==> src/rtl/debouncer_multi.sv <==
// N-channel debouncer: 2-flop synchroniser, stability filter, press/release pulses
// and optional hold-to-repeat. All outputs are registered in the CLK50M domain.
module debouncer_multi #(
    parameter int N             = 2,
    parameter bit ACTIVE_LOW    = 1'b1,
    parameter int STABLE_CYCLES = 500000,
    parameter bit REPEAT_EN     = 1'b0,
    parameter int REPEAT_DELAY  = 25000000,
    parameter int REPEAT_PERIOD = 5000000
) (
    input  logic         CLK50M,
    input  logic         Reset,
    input  logic [N-1:0] A_noisy,
    output logic [N-1:0] A,
    output logic [N-1:0] Press,
    output logic [N-1:0] Release,
    output logic [N-1:0] Repeat
);
    localparam int CNT_W   = $clog2(STABLE_CYCLES);
    localparam int TMR_MAX = (REPEAT_DELAY > REPEAT_PERIOD) ? REPEAT_DELAY : REPEAT_PERIOD;
    localparam int TMR_W   = (TMR_MAX > 1) ? $clog2(TMR_MAX) : 1;

    localparam logic [CNT_W-1:0] CNT_LAST = CNT_W'(STABLE_CYCLES - 1);
    localparam logic [TMR_W-1:0] DLY_LAST = TMR_W'(REPEAT_DELAY - 1);
    localparam logic [TMR_W-1:0] PER_LAST = TMR_W'(REPEAT_PERIOD - 1);

    typedef enum logic [1:0] {RELEASED, HELD, REPEATING} state_t;

    logic [N-1:0] norm, s1, s2;

    assign norm = ACTIVE_LOW ? ~A_noisy : A_noisy;

    // NOTE: sequential state always uses non-blocking (<=) so every flop samples pre-edge values.
    always_ff @(posedge CLK50M or posedge Reset) begin
        if (Reset) begin
            s1 <= '0;
            s2 <= '0;
        end else begin
            s1 <= norm;
            s2 <= s1;
        end
    end

    for (genvar i = 0; i < N; i++) begin : g_ch
        state_t           state, state_nxt;
        logic [CNT_W-1:0] cnt, cnt_nxt;
        logic [TMR_W-1:0] tmr, tmr_nxt;
        logic             a_q, a_nxt;
        logic             press_q, press_nxt;
        logic             rel_q, rel_nxt;
        logic             rep_q, rep_nxt;
        logic             acc_press, acc_rel;

        always_ff @(posedge CLK50M or posedge Reset) begin
            if (Reset) begin
                state   <= RELEASED;
                cnt     <= '0;
                tmr     <= '0;
                a_q     <= 1'b0;
                press_q <= 1'b0;
                rel_q   <= 1'b0;
                rep_q   <= 1'b0;
            end else begin
                state   <= state_nxt;
                cnt     <= cnt_nxt;
                tmr     <= tmr_nxt;
                a_q     <= a_nxt;
                press_q <= press_nxt;
                rel_q   <= rel_nxt;
                rep_q   <= rep_nxt;
            end
        end

        // NOTE: every signal written here gets a default first, so no path can infer a latch.
        always_comb begin
            a_nxt     = a_q;
            cnt_nxt   = cnt;
            state_nxt = state;
            tmr_nxt   = tmr;
            press_nxt = 1'b0;
            rel_nxt   = 1'b0;
            rep_nxt   = 1'b0;
            acc_press = 1'b0;
            acc_rel   = 1'b0;

            // Any sample matching the accepted level throws away the accumulated count.
            if (s2[i] == a_q) begin
                cnt_nxt = '0;
            end else if (cnt == CNT_LAST) begin
                a_nxt     = s2[i];
                cnt_nxt   = '0;
                acc_press = s2[i];
                acc_rel   = ~s2[i];
            end else begin
                cnt_nxt = cnt + 1'b1;
            end

            case (state)
                RELEASED: begin
                    if (acc_press) begin
                        state_nxt = HELD;
                        tmr_nxt   = '0;
                        press_nxt = 1'b1;
                    end
                end
                HELD: begin
                    if (acc_rel) begin
                        state_nxt = RELEASED;
                        tmr_nxt   = '0;
                        rel_nxt   = 1'b1;
                    end else if (REPEAT_EN && tmr == DLY_LAST) begin
                        state_nxt = REPEATING;
                        tmr_nxt   = '0;
                        press_nxt = 1'b1;
                        rep_nxt   = 1'b1;
                    end else if (REPEAT_EN) begin
                        tmr_nxt = tmr + 1'b1;
                    end
                end
                REPEATING: begin
                    // Release takes priority over a repeat due in the same cycle.
                    if (acc_rel) begin
                        state_nxt = RELEASED;
                        tmr_nxt   = '0;
                        rel_nxt   = 1'b1;
                    end else if (tmr == PER_LAST) begin
                        tmr_nxt   = '0;
                        press_nxt = 1'b1;
                        rep_nxt   = 1'b1;
                    end else begin
                        tmr_nxt = tmr + 1'b1;
                    end
                end
                default: begin
                    state_nxt = RELEASED;
                    tmr_nxt   = '0;
                end
            endcase
        end

        assign A[i]       = a_q;
        assign Press[i]   = press_q;
        assign Release[i] = rel_q;
        assign Repeat[i]  = rep_q;
    end

endmodule

==> config.mk <==
export PLATFORM = ihp-sg13g2
export DESIGN_NAME = debouncer_multi
export DESIGN_NICKNAME = d
export VERILOG_FILES = /design/src/rtl/debouncer_multi.sv
export SDC_FILE = /design/constraint.sdc
export NUM_CORES = 1
export LEC_CHECK = 0
export BUFFER_PORTS_ARGS = -buffer_cell sg13g2_buf_1
export CORE_ASPECT_RATIO = 2
export CORE_MARGIN = 30
export CORE_UTILIZATION = 54
export CTS_CLUSTER_DIAMETER = 30
export CTS_CLUSTER_SIZE = 7
export DETAILED_ROUTE_END_ITERATION = 8
export PLACE_DENSITY_LB_ADDON = 0.25
export SYNTH_ARGS = -nofsm -noshare
export SYNTH_HDL_FRONTEND = slang
export SYNTH_SLANG_ARGS = --single-unit
==> constraint.sdc <==
create_clock -name CLK50M -period 1.4 [get_ports CLK50M]
set_clock_uncertainty 0.1 [all_clocks]
set_input_delay 0.21 -clock CLK50M [delete_from_list [all_inputs] [get_ports CLK50M]]
set_output_delay 0.21 -clock CLK50M [all_outputs]
set_load 0.01 [all_outputs]
Yosys cells after proc, flatten, opt, wreduce, memory -nomap -nowiden
Cells that the tools add are included.
{"block": "word_totals", "register_bits": 104, "out_inout_bits": 8, "word_cells": 93}
{"block": "classes", "n_addsub": 4, "eq_ne": 16, "muxes": 42, "bitwise": 5, "n_reduce_logical": 10}
{"cell": "25-bit two-way mux", "count": 8}
{"cell": "25-bit case mux with 3 select lines", "count": 2}
{"cell": "19-bit two-way mux", "count": 4}
{"cell": "25-bit by 1-bit adder with 25-bit output (second input constant)", "count": 2}
{"cell": "25-bit by 23-bit == test with 1-bit output (second input constant)", "count": 2}
{"cell": "19-bit by 1-bit adder with 19-bit output (second input constant)", "count": 2}
{"cell": "19-bit == test (second input constant)", "count": 2}
{"cell": "1-bit two-way mux", "count": 20}
{"cell": "2-bit AND reduction", "count": 6}
{"cell": "2-bit two-way mux", "count": 4}
{"cell": "2-bit != test (second input constant)", "count": 4}
{"cell": "2-bit case mux with 2 select lines", "count": 2}
{"cell": "2-bit by 1-bit == test with 1-bit output (second input constant)", "count": 2}
{"cell": "2-bit == test (second input constant)", "count": 2}
{"cell": "2-bit zero test", "count": 2}
{"cell": "2-bit by 1-bit != test with 1-bit output (second input constant)", "count": 2}
{"cell": "1-bit NOT", "count": 4}
{"cell": "1-bit case mux with 2 select lines", "count": 2}
{"cell": "2-bit OR reduction", "count": 2}
{"cell": "1-bit == test", "count": 2}
{"cell": "2-bit NOT", "count": 1}

Longest topological paths before layout
Gate-level depths: netlist of the first run.
{"block": "logic_depth", "ltp_word": 5, "mapped_depth": 5, "depth_no_buf": 4}

Worst setup path before layout of the first run
Ideal clock, no wire load.
{"block": "synth_path", "path_kind": "reg-to-reg", "from": "register g_ch[1].cnt[1]", "to": "register g_ch[1].cnt[17]", "setup_ps": 139, "arrival_ps": 1007, "setup_slack_ps": 154, "path_stages_with_launch": 6, "path_cell_list": "dfrbpq_1 -> nand4_1 -> buf_1 -> nor4_2 -> mux2_2 -> nor4_1"}
{"block": "synth_between", "elab_chain_cells": 3}
{"element": "from (decl)", "line_no": "46", "source": "logic [CNT_W-1:0] cnt, cnt_nxt;"}
{"element": "from (signal assigned)", "line_no": "65", "source": "cnt <= cnt_nxt;"}
{"element": "19-bit by 1-bit adder with 19-bit output or 19-bit == test (tied branches)", "line_no": "95, 89"}
{"element": "19-bit two-way mux *", "line_no": "89", "source": "end else if (cnt == CNT_LAST) begin"}
{"element": "19-bit two-way mux *", "line_no": "87", "source": "if (s2[i] == a_q) begin"}
{"element": "via g_ch[1].cnt_nxt[17]", "line_no": "46"}
Mark *: on every way through the listed nets, which the timed path passes. The rest lies on a longest branch.
A chain may end at the register's enable or synchronous reset.

Worst setup path after layout of the first run
{"block": "layout_path", "from": "register g_ch[0].cnt[9]", "to": "register g_ch[0].cnt[17]"}
{"block": "layout_between", "elab_chain_cells": 3}
{"element": "from (decl)", "line_no": "46"}
{"element": "from (signal assigned)", "line_no": "65"}
{"element": "19-bit by 1-bit adder with 19-bit output or 19-bit == test (tied branches)", "line_no": "95, 89"}
{"element": "19-bit two-way mux *", "line_no": "89"}
{"element": "19-bit two-way mux *", "line_no": "87"}
{"element": "via g_ch[0].cnt_nxt[17]", "line_no": "46"}
Marks and branches as above.

==> results by group, run 1 <==
Timing
  – RSZ-0062 raised after global routing: true
  – Final hold vios: 0
  – Pins Over Slew Limit: 0
  – Tightest Pin Transition: 0.2654 ns
  – Pins over their fanout limit: 0
  – Count of final setup violators: 0
  – Final critical delay including setup and external delays: 1.328 ns
  – Tcrit/Tclk final: 94.84%
  – Slew HR: 89.41%
  – Max Clk Rate: 753.1 MHz
  – Setup ws final: 0.07218 ns

Clock tree
  – Clock Tree Root: buf_4
  – CTS tree: built
  – Clk pin slew, worst setup/hold paths: 0.05 ns
  – Clock latency on the worst-skew pair: 0.23 ns
  – Max Root-Sink Buffers: 2
  – CTS Sinks: 50
  – Cts bufs inserted: 9
  – Htree depth: 3

Drt
  – Vias/cell: 5.952
  – WL Metal2: 3.644 mm
  – Metal4 WL post-DR: 65 um
  – Metal3 WL: 2.491 mm
  – First-pass detailed-route iteration total: 4
  – Drc violations: 0
  – WL/cell: 21.46 um
  – Total wire length: 6.201 mm
  – Antenna-violating nets left: 0
  – Routed vias: 1720
  – DR iter-0 viols: 57

Die
  – Initial Util: 54.84%
  – Die height: 189.1 um
  – Die area: 0.02355 mm^2
  – # Taps: 0
  – Die X: 124.5 um
  – Placement Rows: 34
  – Core outline area: 0.008205 mm^2
  – IO Pins: 12

GRT
  – Grt Metal4 use: 0.07809%
  – Pin count of the biggest net entering global routing: 9
  – Initial antenna violation count: 0
  – Vias in the first global route: 1725
  – GR Layer Usage Metal2: 9.938%
  – First-pass GRT wire length: 10.17 mm
  – Total grt overflow: 0
  – All-Layer GR Usage: 3.820%
  – GR peak layer: Metal2
  – GRT Metal3 Usage: 5.750%

Cells and area
  – Layout net count: 289
  – Share of cells above drive strength 1: 10.73%
  – Most common cell after layout, fill and taps aside: dfrbpq_1
  – Area Growth Syn to Fin: 8.186%
  – Design Area, Final: 0.004868 mm^2
  – Antenna diode count: 0
  – Commonest non-fill, non-tap cells in the layout: 49 x dfrbpq_1, 38 x nor2_1, 26 x buf_1

Worst setup path
  – Worst EP arrival: 1.31 ns
  – Critical Path Sink Type: flip-flop
  – Startpoint Class: flip-flop
  – Critical Path Max Stage Delay: 0.26 ns
  – CP Data Required Time: 1.38 ns
  – CP Cell Sequence: nand4_1 -> nor4_2 -> mux2_2 -> nor4_1
  – Worst-path fanout max: 4
  – Capture point of the worst reg-to-reg path: g_ch[0].cnt[17]
  – Worst reg2reg setup slack: 0.07 ns
  – RR Startpoint: g_ch[0].cnt[9]
  – Critical path startpoint: g_ch[0].cnt[9]
  – CP endpoint: g_ch[0].cnt[17]
  – Critical path class: flip-flop to flip-flop
  – Crit-path slowest cell: nand4_1
  – R2R cell count: 4

Power and ir drop
  – Internal Dissipation: 0.002215 W
  – Peak supply drop: 3.403 mV
  – NetSw: 0.0003493 W
  – Power Density: 526.8 mW/mm^2
  – Lkg Pwr: 227.7 nW
  – Part of the power in registers: 76.3%
  – Clock power share: 21.3%
  – Net switching fraction of the power: 13.62%
  – Combinational Power Share: 2.4%

Run
  – Max-Cap Viols: 0

Logic synthesis
  – Mapped Area: 0.004500 mm^2
  – Post-Syn Area per Cell: 17.79 um^2
  – Post-synth cell types: 26
  – #FFs+latches synth: 50
  – Yosys warning count: 1
  – Register area share after synthesis: 54.44%
  – Cells after Synth: 253

Placed design
  – Placed cell area: 0.004632 mm^2
  – I/O Buffers: 9
  – Final RePlAce weighted congestion: 0.4853
  – Pre-CTS setup slack: 0.07576 ns
  – HPWL Detailed: 4.781 mm

Outcome
  – Outcome: completed

Min path
  – HP Start: s1[0]
  – Hold/Removal Path Class: flip-flop to flip-flop
## metrics by stage
| stage | util [%] | hold slack (ns) | std cells | total power [W] | setup TNS (ns) |
|---|---|---|---|---|---|
| final | 59.33 | 0.09773 | 289 | 0.002564 | 0 |
| after global routing | 59.33 | 0.1014 | 289 | 0.002639 | -0.003463 |
| after CTS | 58.85 | 0.09724 | 285 | 0.002583 | 0 |
| after detailed placement | 56.46 | 0.08422 | 268 | 0.002040 | 0 |
| after global placement | 56.46 | 0.08438 | 268 | 0.002037 | 0 |
| after floorplan | - | 0.08358 | 254 | 0.002017 | 0 |
## repair_timing
action,4_1_cts,5_1_grt
hold buffers,2,0
setup buffers,0,4
gates resized for setup,0,1
hold endpoints to repair,2,0
endpoints found under the setup margin,0,5
## metal layers
metal	share of wire, %	vias to the layer above
Metal5	0	-
Metal4	1.0	0
Metal3	40	14
Metal2	59	756
Metal1	-	950
## final cells by class
class                   count  area [um^2]
multi-input cells         167         1822
inverters                  19        103.4
flip-flops and latches     50         2451
clock inverters             6        32.66
fillers                   427         3337
clock buffers               9        130.6
repair buffers             36        313.9
tie cells                   2        14.52
## critical path: cells and delay by family, from the launching register on
kind	cells	cell delay, ns
AND/OR/NAND/NOR	3	0.63
flip-flops	1	0.22
multiplexers	1	0.23
## power by group through the flow
| stage | Sequential, W | Clock [W] | Combinational (W) |
|---|---|---|---|
| 2_1_floorplan | 0.00198 | 0 | 0.0000382 |
| 3_3_place_gp | 0.00198 | 0 | 0.0000575 |
| 3_5_place_dp | 0.00198 | 0 | 0.0000595 |
| 4_1_cts | 0.00195 | 0.000566 | 0.0000633 |
| 5_1_grt | 0.00195 | 0.000615 | 0.0000705 |
| 6_report | 0.00196 | 0.000547 | 0.0000622 |
## registers in the layout, indices dropped and copies added (netlist names)
| register | count |
|---|---|
| g_ch.cnt | 38 |
| g_ch.a_q | 2 |
| g_ch.press_q | 2 |
| g_ch.rel_q | 2 |
| g_ch.state | 2 |
| s1 | 2 |
| s2 | 2 |
## cell families (layout without fill, tap and decap cells)
logic type	Yosys count	count (layout)	share of synthesized area (%)
other	1	2	0.1613
DFF	50	50	54.44
and+or+nand+nor	119	119	25.08
AOI/OAI and AO/OA	8	8	1.613
muxes	9	9	3.790
buffers and inverters	35	70	4.919
xor gates and xnor gates	31	31	10.00
## synthesized netlist by cell type
master	instances	area [um^2]
mux2_2	4	79.83
nor2b_1	6	54.43
nor4_2	3	65.32
tielo	1	7.258
nand3_1	10	90.72
nor3_1	16	145.2
nand2_2	2	21.77
xor2_1	8	116.1
and4_1	4	58.06
o21ai_1	2	18.14
buf_2	1	9.072
and2_1	4	36.29
nand2b_1	2	18.14
dfrbpq_1	50	2449
buf_1	15	108.9
or4_1	2	29.03
nor2_1	38	275.8
inv_1	19	103.4
nor3_2	2	32.66
mux2_1	5	90.72
nand4_1	9	97.98
a21oi_1	6	54.43
nor4_1	11	119.8
xnor2_1	23	333.8
and3_2	2	25.40
nand2_1	8	58.06
## worst min-delay path by stage
| stage | depth (start not counted) | to |
|---|---|---|
| 6_report | 0 | s2[0] |
| 4_1_cts | 0 | s2[0] |
| 2_1_floorplan | 0 | s2[0] |
| 5_1_grt | 0 | s2[1] |
| 3_3_place_gp | 0 | s2[0] |
| 3_5_place_dp | 0 | s2[0] |
Note: power is estimated with default switching activity, not from simulation.
==> inputs of run 2 (changes only) <==
--- a/config.mk
+++ b/config.mk
@@ -8,9 +8,9 @@
 export BUFFER_PORTS_ARGS = -buffer_cell sg13g2_buf_1
 export CORE_ASPECT_RATIO = 2
 export CORE_MARGIN = 30
-export CORE_UTILIZATION = 54
+export CORE_UTILIZATION = 50
 export CTS_CLUSTER_DIAMETER = 30
-export CTS_CLUSTER_SIZE = 7
+export CTS_CLUSTER_SIZE = 5
 export DETAILED_ROUTE_END_ITERATION = 8
 export PLACE_DENSITY_LB_ADDON = 0.25
 export SYNTH_ARGS = -nofsm -noshare
==> run 2 against run 1 <==
Combinational power increased by 3.4%. Non-clock buffer count increased by 10. Highest routed layer unchanged. Total power is 0.64% higher.
==> results by group, run 2 (synthesized netlist as in run 1, its figures left out) <==
Cells and area
  – Post-Layout Cell Count: 299 (+3.5%)
  – Most common cell after layout, fill and taps aside: dfrbpq_1
  – Antenna diode count: 0 (unchanged)
  – Max reg flops: 38 (unchanged)
  – FF/Latch Area: 0.002449 mm^2 (about the same)
  – Area Growth Syn to Fin: 9.315%
  – Commonest non-fill, non-tap cells in the layout: 50 x dfrbpq_1, 39 x buf_1, 38 x nor2_1
  – Largest reg by FF count: g_ch.cnt
  – Design Area, Final: 0.004919 mm^2 (+1.0%)
  – Share of cells above drive strength 1: 9.030% (-1.7 points)
  – Area of the multi-input gates: 0.001822 mm^2 (unchanged)
  – Layout net count: 299 (+3.5%)
  – Layout fillers: 502 (+18%)

Die
  – # Taps: 0 (unchanged)
  – Die X: 127.1 um (+2.0%)
  – IO Pins: 12 (unchanged)
  – Core outline area: 0.008827 mm^2 (+7.6%)
  – Placement Rows: 35 (+2.9%)
  – Die area: 0.02467 mm^2 (+4.8%)
  – Die height: 194.2 um (+2.7%)
  – Initial Util: 50.98% (-3.9 points)

Timing
  – Count of final setup violators: 0 (unchanged)
  – Slew HR: 86.62% (-2.8 points)
  – Post-route setup TNS: 0 ns (unchanged)
  – Hold WS: 0.09994 ns (+0.002215 ns)
  – Final hold vios: 0 (unchanged)
  – Tcrit/Tclk final: 92.30% (-2.5 points)
  – Pins Over Slew Limit: 0 (unchanged)
  – Tightest Pin Transition: 0.3354 ns (+0.06997 ns)
  – Pins over their fanout limit: 0 (unchanged)
  – Max Clk Rate: 773.9 MHz (+2.8%)
  – Final critical delay including setup and external delays: 1.292 ns (-0.03568 ns)
  – RSZ-0062 raised after global routing: true

Worst setup path
  – Worst-path fanout max: 5 (+1)
  – Critical Path Max Stage Delay: 0.26 ns (about the same)
  – Critical Path Sink Type: flip-flop
  – CP Cell Sequence: nand4_1 -> nor4_2 -> mux2_2 -> nor4_1
  – Startpoint Class: flip-flop
  – Crit-path slowest cell: nor4_2
  – Critical path class: flip-flop to flip-flop
  – CP Data Required Time: 1.39 ns (about the same)
  – Worst EP arrival: 1.29 ns (-0.02 ns)

Drt
  – Metal3 WL: 1.945 mm (-22%)
  – First-pass detailed-route iteration total: 4 (unchanged)
  – DR iter-0 viols: 116 (+100%)
  – WL/cell: 22.79 um (+6.2%)
  – Routed vias: 1768 (+2.8%)
  – Drc violations: 0 (unchanged)
  – Metal4 WL post-DR: 295 um (+350%)
  – Total wire length: 6.814 mm (+9.9%)
  – WL Metal2: 4.573 mm (+25%)
  – Vias/cell: 5.913 (-0.65%)
  – Antenna-violating nets left: 0 (unchanged)

Power and ir drop
  – Power Density: 524.7 mW/mm^2 (-0.40%)
  – Internal Dissipation: 0.002214 W (about the same)
  – Clock power share: 21.9% (+0.6 points)
  – Peak supply drop: 3.533 mV (+3.8%)
  – Part of the power in registers: 75.7% (-0.6 points)
  – Net switching fraction of the power: 14.22% (+0.60 points)
  – NetSw: 0.0003669 W (+5.0%)
  – Lkg Pwr: 257.4 nW (+13%)
  – Combinational Power Share: 2.5% (about the same)

Clock tree
  – Clock latency on the worst-skew pair: 0.23 ns (about the same)
  – Cts bufs inserted: 9 (unchanged)
  – CTS resizes: 0 (unchanged)
  – CTS tree: built
  – Max Root-Sink Buffers: 2 (unchanged)
  – Clk pin slew, worst setup/hold paths: 0.05 ns (about the same)
  – Htree depth: 3 (unchanged)
  – CTS Sinks: 50 (unchanged)
  – Clock Tree Root: buf_4

GRT
  – Total grt overflow: 0 (unchanged)
  – Pin count of the biggest net entering global routing: 9 (unchanged)
  – Vias in the first global route: 1745 (+1.2%)
  – First-pass GRT wire length: 10.98 mm (+7.9%)
  – All-Layer GR Usage: 4.095% (+0.27 points)
  – Initial antenna violation count: 0 (unchanged)

Placed design
  – I/O Buffers: 9 (unchanged)
  – HPWL Detailed: 5.230 mm (+9.4%)
  – Final RePlAce weighted congestion: 0.4674 (-3.7%)
  – Placed cell area: 0.004707 mm^2 (+1.6%)
  – Dpl cells: 280 (+4.5%)

Min path
  – Hold/Removal Path Class: flip-flop to flip-flop

Run
  – Max-Cap Viols: 0 (unchanged)

Outcome
  – Outcome: completed
-- run 2: repair_timing --
item,CTS,global route
setup endpoints to repair,0,2
hold buffers,2,0
setup buffers,0,2
endpoints found under the hold margin,2,0
-- run 2: path summary, 6_finish.rpt --
check / start / to / slack (ns) / cells past startpoint
min in group asynchronous: Reset / g_ch[0].a_q / 0.22 / 2
max in group asynchronous: Reset / s1[1] / 0.61 / 4
worst max-delay path: g_ch[0].cnt[11] / g_ch[0].cnt[17] / 0.11 / 4
worst min register to register: s1[1] / s2[1] / 0.1 / 0
worst min-delay path: s1[1] / s2[1] / 0.1 / 0
worst max register to register: g_ch[0].cnt[11] / g_ch[0].cnt[17] / 0.11 / 4
-- run 2: routing by layer --
layer,vias to the layer above,global-route usage (%),part of all wire (%)
Metal5,-,0,0
Metal4,0,0.3440,4.3
Metal3,35,4.205,29
Metal2,762,12.98,67
Metal1,971,-,-
-- run 2: final cells by class --
cell class | count | share of cell area, %
Sequential cell | 50 | 49.80
Multi-Input combinational cell | 167 | 37.03
Timing Repair Buffer | 46 | 7.451
Clock buffer | 9 | 2.656
Inverter | 19 | 2.103
Clock inverter | 6 | 0.6640
Tie cell | 2 | 0.2951
-- run 2: power by group through the flow --
stage | registers [W] | logic [W] | clock network, W
after CTS | 0.00195 | 0.0000652 | 0.000587
after detailed placement | 0.00198 | 0.0000613 | 0
after global placement | 0.00198 | 0.0000605 | 0
final | 0.00195 | 0.0000643 | 0.000564
after floorplan | 0.00198 | 0.0000382 | 0
after global routing | 0.00195 | 0.0000726 | 0.000632
-- run 2: worst max-delay path, delay by kind of cell, from the launching register on --
family,cells,cell delay [ns]
and+or+nand+nor,3,0.59
DFF,1,0.24
muxes,1,0.23
-- run 2: through the flow --
| step | worst slack (ns) | total power (W) | utilization (%) |
|---|---|---|---|
| 6_report | 0.1079 | 0.002581 | 55.72 |
| 5_1_grt | -0.005205 | 0.002656 | 55.72 |
| 4_1_cts | 0.06913 | 0.002603 | 55.54 |
| 3_5_place_dp | 0.08767 | 0.002041 | 53.32 |
| 3_3_place_gp | 0.1228 | 0.002039 | 53.32 |
| 2_1_floorplan | 0.007583 | 0.002017 | - |
==> inputs of run 3 (changes only) <==
--- a/config.mk
+++ b/config.mk
@@ -5,6 +5,7 @@
 export SDC_FILE = /design/constraint.sdc
 export NUM_CORES = 1
 export LEC_CHECK = 0
+export ABC_AREA = 1
 export BUFFER_PORTS_ARGS = -buffer_cell sg13g2_buf_1
 export CORE_ASPECT_RATIO = 2
 export CORE_MARGIN = 30
@@ -13,6 +14,7 @@
 export CTS_CLUSTER_SIZE = 5
 export DETAILED_ROUTE_END_ITERATION = 8
 export PLACE_DENSITY_LB_ADDON = 0.25
+export SLEW_MARGIN = 5
 export SYNTH_ARGS = -nofsm -noshare
 export SYNTH_HDL_FRONTEND = slang
 export SYNTH_SLANG_ARGS = --single-unit
==> run 3 against run 2 <==
The run now ends with negative setup slack unresolved. Final area decreased by 0.81%. Critical endpoint is now g_ch[0].cnt[16]. Highest routed layer unchanged. Critical path type unchanged. Maximum frequency shrank 16%. Via count is 1.5% lower. Sequential power hardly changed.
==> results by group, run 3 <==
Logic synthesis
  – XOR/XNOR Fraction of Synth Area: 0% (-10 points)
  – Register area share after synthesis: 60.19% (+5.8 points)
  – Compound-Gate Fraction of Synth Area: 1.115% (-0.50 points)
  – Post-synth cell types: 22 (-15%)
  – Post-synth top area share: 60.19% (+5.8 points)
  – #FFs+latches synth: 50 (unchanged)
  – Top cells by count, synth: 51 x nor2_1, 50 x dfrbpq_1, 34 x inv_1
  – Yosys warning count: 1 (unchanged)
  – Simple-gate portion of the synthesized area: 32.19% (+7.1 points)
  – Main combinational cell family by area after synthesis: simple AND/OR/NAND/NOR gates
  – Yosys top cell by area: dfrbpq_1
  – Count leader, synth: nor2_1
  – Cells after Synth: 248 (-2.0%)
  – Synth top area cells: dfrbpq_1 60%, nor2_1 9.1%, nor3_1 7.1%, inv_1 4.5%, nand2_1 3.0%
  – Mux cell area share after synthesis: 0% (-3.8 points)
  – Most used DFF post-synth: dfrbpq_1
  – Post-Syn Area per Cell: 16.41 um^2 (-7.7%)
  – Mapped Area: 0.004070 mm^2 (-9.6%)

GRT
  – Initial antenna violation count: 0 (unchanged)
  – First-pass GRT wire length: 10.63 mm (-3.2%)
  – Vias in the first global route: 1698 (-2.7%)
  – Total grt overflow: 0 (unchanged)
  – Pin count of the biggest net entering global routing: 9 (unchanged)
  – All-Layer GR Usage: 4.098% (about the same)

Drt
  – First-pass detailed-route iteration total: 4 (unchanged)
  – DR iter-0 viols: 89 (-23%)
  – Antenna-violating nets left: 0 (unchanged)
  – Drc violations: 0 (unchanged)
  – Routed vias: 1742 (-1.5%)
  – WL Metal2: 4.231 mm (-7.5%)
  – Top sig layer: Metal4
  – Vias/cell: 5.344 (-9.6%)
  – Metal3 WL: 1.829 mm (-6.0%)
  – Total wire length: 6.305 mm (-7.5%)
  – Metal4 WL post-DR: 245 um (-17%)
  – WL/cell: 19.34 um (-15%)

Min path
  – Hold Crit Depth: 0 (unchanged)
  – Hold/Removal Path Class: flip-flop to flip-flop
  – HP Start: s1[0]
  – Hold endpoint: s2[0]

Timing
  – Tcrit/Tclk final: 110.2% (+18 points)
  – Final hold vios: 0 (unchanged)
  – Post-route setup TNS: -1.135 ns (-1.135 ns)
  – Setup ws final: -0.1433 ns (-0.2512 ns)
  – Pins over their fanout limit: 0 (unchanged)
  – Max Clk Rate: 648.0 MHz (-16%)
  – RSZ-0062 raised after global routing: true
  – Slew HR: 91.25% (+4.6 points)
  – Tightest Pin Transition: 0.2194 ns (-0.1160 ns)
  – Count of final setup violators: 13 (+13)
  – Pins Over Slew Limit: 0 (unchanged)
  – Hold WS: 0.09444 ns (-0.005505 ns)
  – Final critical delay including setup and external delays: 1.543 ns (+0.2512 ns)

Cells and area
  – Most common cell after layout, fill and taps aside: buf_1
  – Finished Core Util: 61.73% (+6.0 points)
  – Area Growth Syn to Fin: 19.88%
  – FF/Latch Area: 0.002455 mm^2 (+0.22%)
  – Antenna diode count: 0 (unchanged)
  – Area of the multi-input gates: 0.001437 mm^2 (-21%)
  – Layout net count: 326 (+9.0%)
  – Commonest non-fill, non-tap cells in the layout: 57 x buf_1, 47 x dfrbpq_1, 45 x nor2_1
  – Max reg flops: 38 (unchanged)
  – Share of cells above drive strength 1: 19.33% (+10 points)
  – Layout fillers: 422 (-16%)
  – Largest reg by FF count: g_ch.cnt
  – Post-Layout Cell Count: 326 (+9.0%)

Worst setup path
  – CP Data Required Time: 1.41 ns (+0.02 ns)
  – Critical Path Sink Type: flip-flop
  – Worst reg2reg setup slack: -0.14 ns (-0.25 ns)
  – Worst EP arrival: 1.56 ns (+0.27 ns)
  – Startpoint Class: flip-flop
  – RR Startpoint: g_ch[0].cnt[1]
  – R2R cell count: 14 (+10)
  – Worst-path fanout max: 6 (+1)
  – Capture point of the worst reg-to-reg path: g_ch[0].cnt[16]
  – Critical path class: flip-flop to flip-flop

Die
  – Die area: 0.02322 mm^2 (-5.9%)
  – Die X: 123.8 um (-2.6%)
  – # Taps: 0 (unchanged)
  – Placement Rows: 33 (-5.7%)
  – IO Pins: 12 (unchanged)
  – Initial Util: 51.49% (+0.52 points)
  – Core outline area: 0.007904 mm^2 (-10%)
  – Die height: 187.6 um (-3.4%)

Placed design
  – Dpl cells: 288 (+2.9%)
  – I/O Buffers: 9 (unchanged)
  – HPWL Detailed: 4.556 mm (-13%)
  – Pre-CTS setup slack: -0.1053 ns (-0.1930 ns)
  – Final RePlAce weighted congestion: 0.4637 (-0.79%)

Power and ir drop
  – Lkg Pwr: 208.0 nW (-19%)
  – Peak supply drop: 6.467 mV (+83%)
  – Power Density: 526.4 mW/mm^2 (+0.32%)

Outcome
  – Outcome: complete, but fails checks
  – Failing checks: negative setup slack

Clock tree
  – CTS tree: built
  – Clock Tree Root: buf_4
  – Max Root-Sink Buffers: 2 (unchanged)
  – Cts bufs inserted: 9 (unchanged)
  – Clk pin slew, worst setup/hold paths: 0.05 ns (about the same)
  – Clock latency on the worst-skew pair: 0.23 ns (about the same)
  – Htree depth: 3 (unchanged)
  – CTS Sinks: 50 (unchanged)

Run
  – Max-Cap Viols: 0 (unchanged)
==> run 3: worst max path at each step <==
stage,to,start,slack (ns)
2_1_floorplan,g_ch[0].cnt[16],g_ch[0].cnt[1],-0.15
3_3_place_gp,g_ch[0].cnt[18],g_ch[0].cnt[1],-0.09
3_5_place_dp,g_ch[0].cnt[18],g_ch[0].cnt[1],-0.11
4_1_cts,g_ch[1].cnt[18],g_ch[1].cnt[0],-0.11
5_1_grt,g_ch[0].cnt[16],g_ch[0].cnt[1],-0.27
6_report,g_ch[0].cnt[16],g_ch[0].cnt[1],-0.14
==> run 3: where the power goes <==
part / internal (W) / total [W] / switching [W]
Clock: 0.000250 / 0.000549 / 0.000299
Combinational: 0.0000293 / 0.0000738 / 0.0000444
Sequential: 0.00194 / 0.00195 / 0.00000453
==> run 3: area by class of cell <==
cell class / instances / share of cell area [%]
Clock buffer: 9 / 2.678
Clock inverter: 6 / 0.6694
Inverter: 34 / 3.905
Multi-Input combinational cell: 153 / 29.45
Sequential cell: 50 / 50.32
Tie cell: 2 / 0.2975
Timing Repair Buffer: 72 / 12.68
==> run 3: kinds of logic after synthesis <==
| group | count (synthesis) |
|---|---|
| flops | 50 |
| other cells | 1 |
| compound gates | 5 |
| buf+inv | 44 |
| simple gates | 148 |
==> run 3: routing by layer <==
metal   vias up  global-route usage (%)
Metal3       45                   4.308
Metal5        -                       0
Metal1      975                       -
Metal4        0                  0.2353
Metal2      722                   12.92
==> run 3: repair_timing <==
item | CTS | global route
endpoints found under the hold margin | 2 | 0
endpoints found under the setup margin | 11 | 27
setup buffers | 32 | 6
resized for setup | 11 | 18
hold buffers | 2 | 0
pin swaps | 4 | 8
==> run 3: critical path, cell delays in order, from the launching register on <==
cell	delay (ns)
dfrbpq_2	0.20
nand2_2	0.06
nor2b_2	0.07
nand2_2	0.07
nor2_2	0.09
nand2_2	0.06
nor2b_2	0.07
nand2_2	0.06
nor2b_2	0.06
nand4_1	0.14
nor4_2	0.12
buf_2	0.14
and2_2	0.13
nor2_2	0.03
nor2_2	0.04
==> run 3: through the flow <==
| stage | power (W) | instance area [um^2] |
|---|---|---|
| after floorplan | 0.002010 | 4084 |
| after global placement | 0.002038 | 4422 |
| after detailed placement | 0.002039 | 4422 |
| after global routing | 0.002651 | 4879 |
| after CTS | 0.002592 | 4895 |
| final | 0.002568 | 4879 |
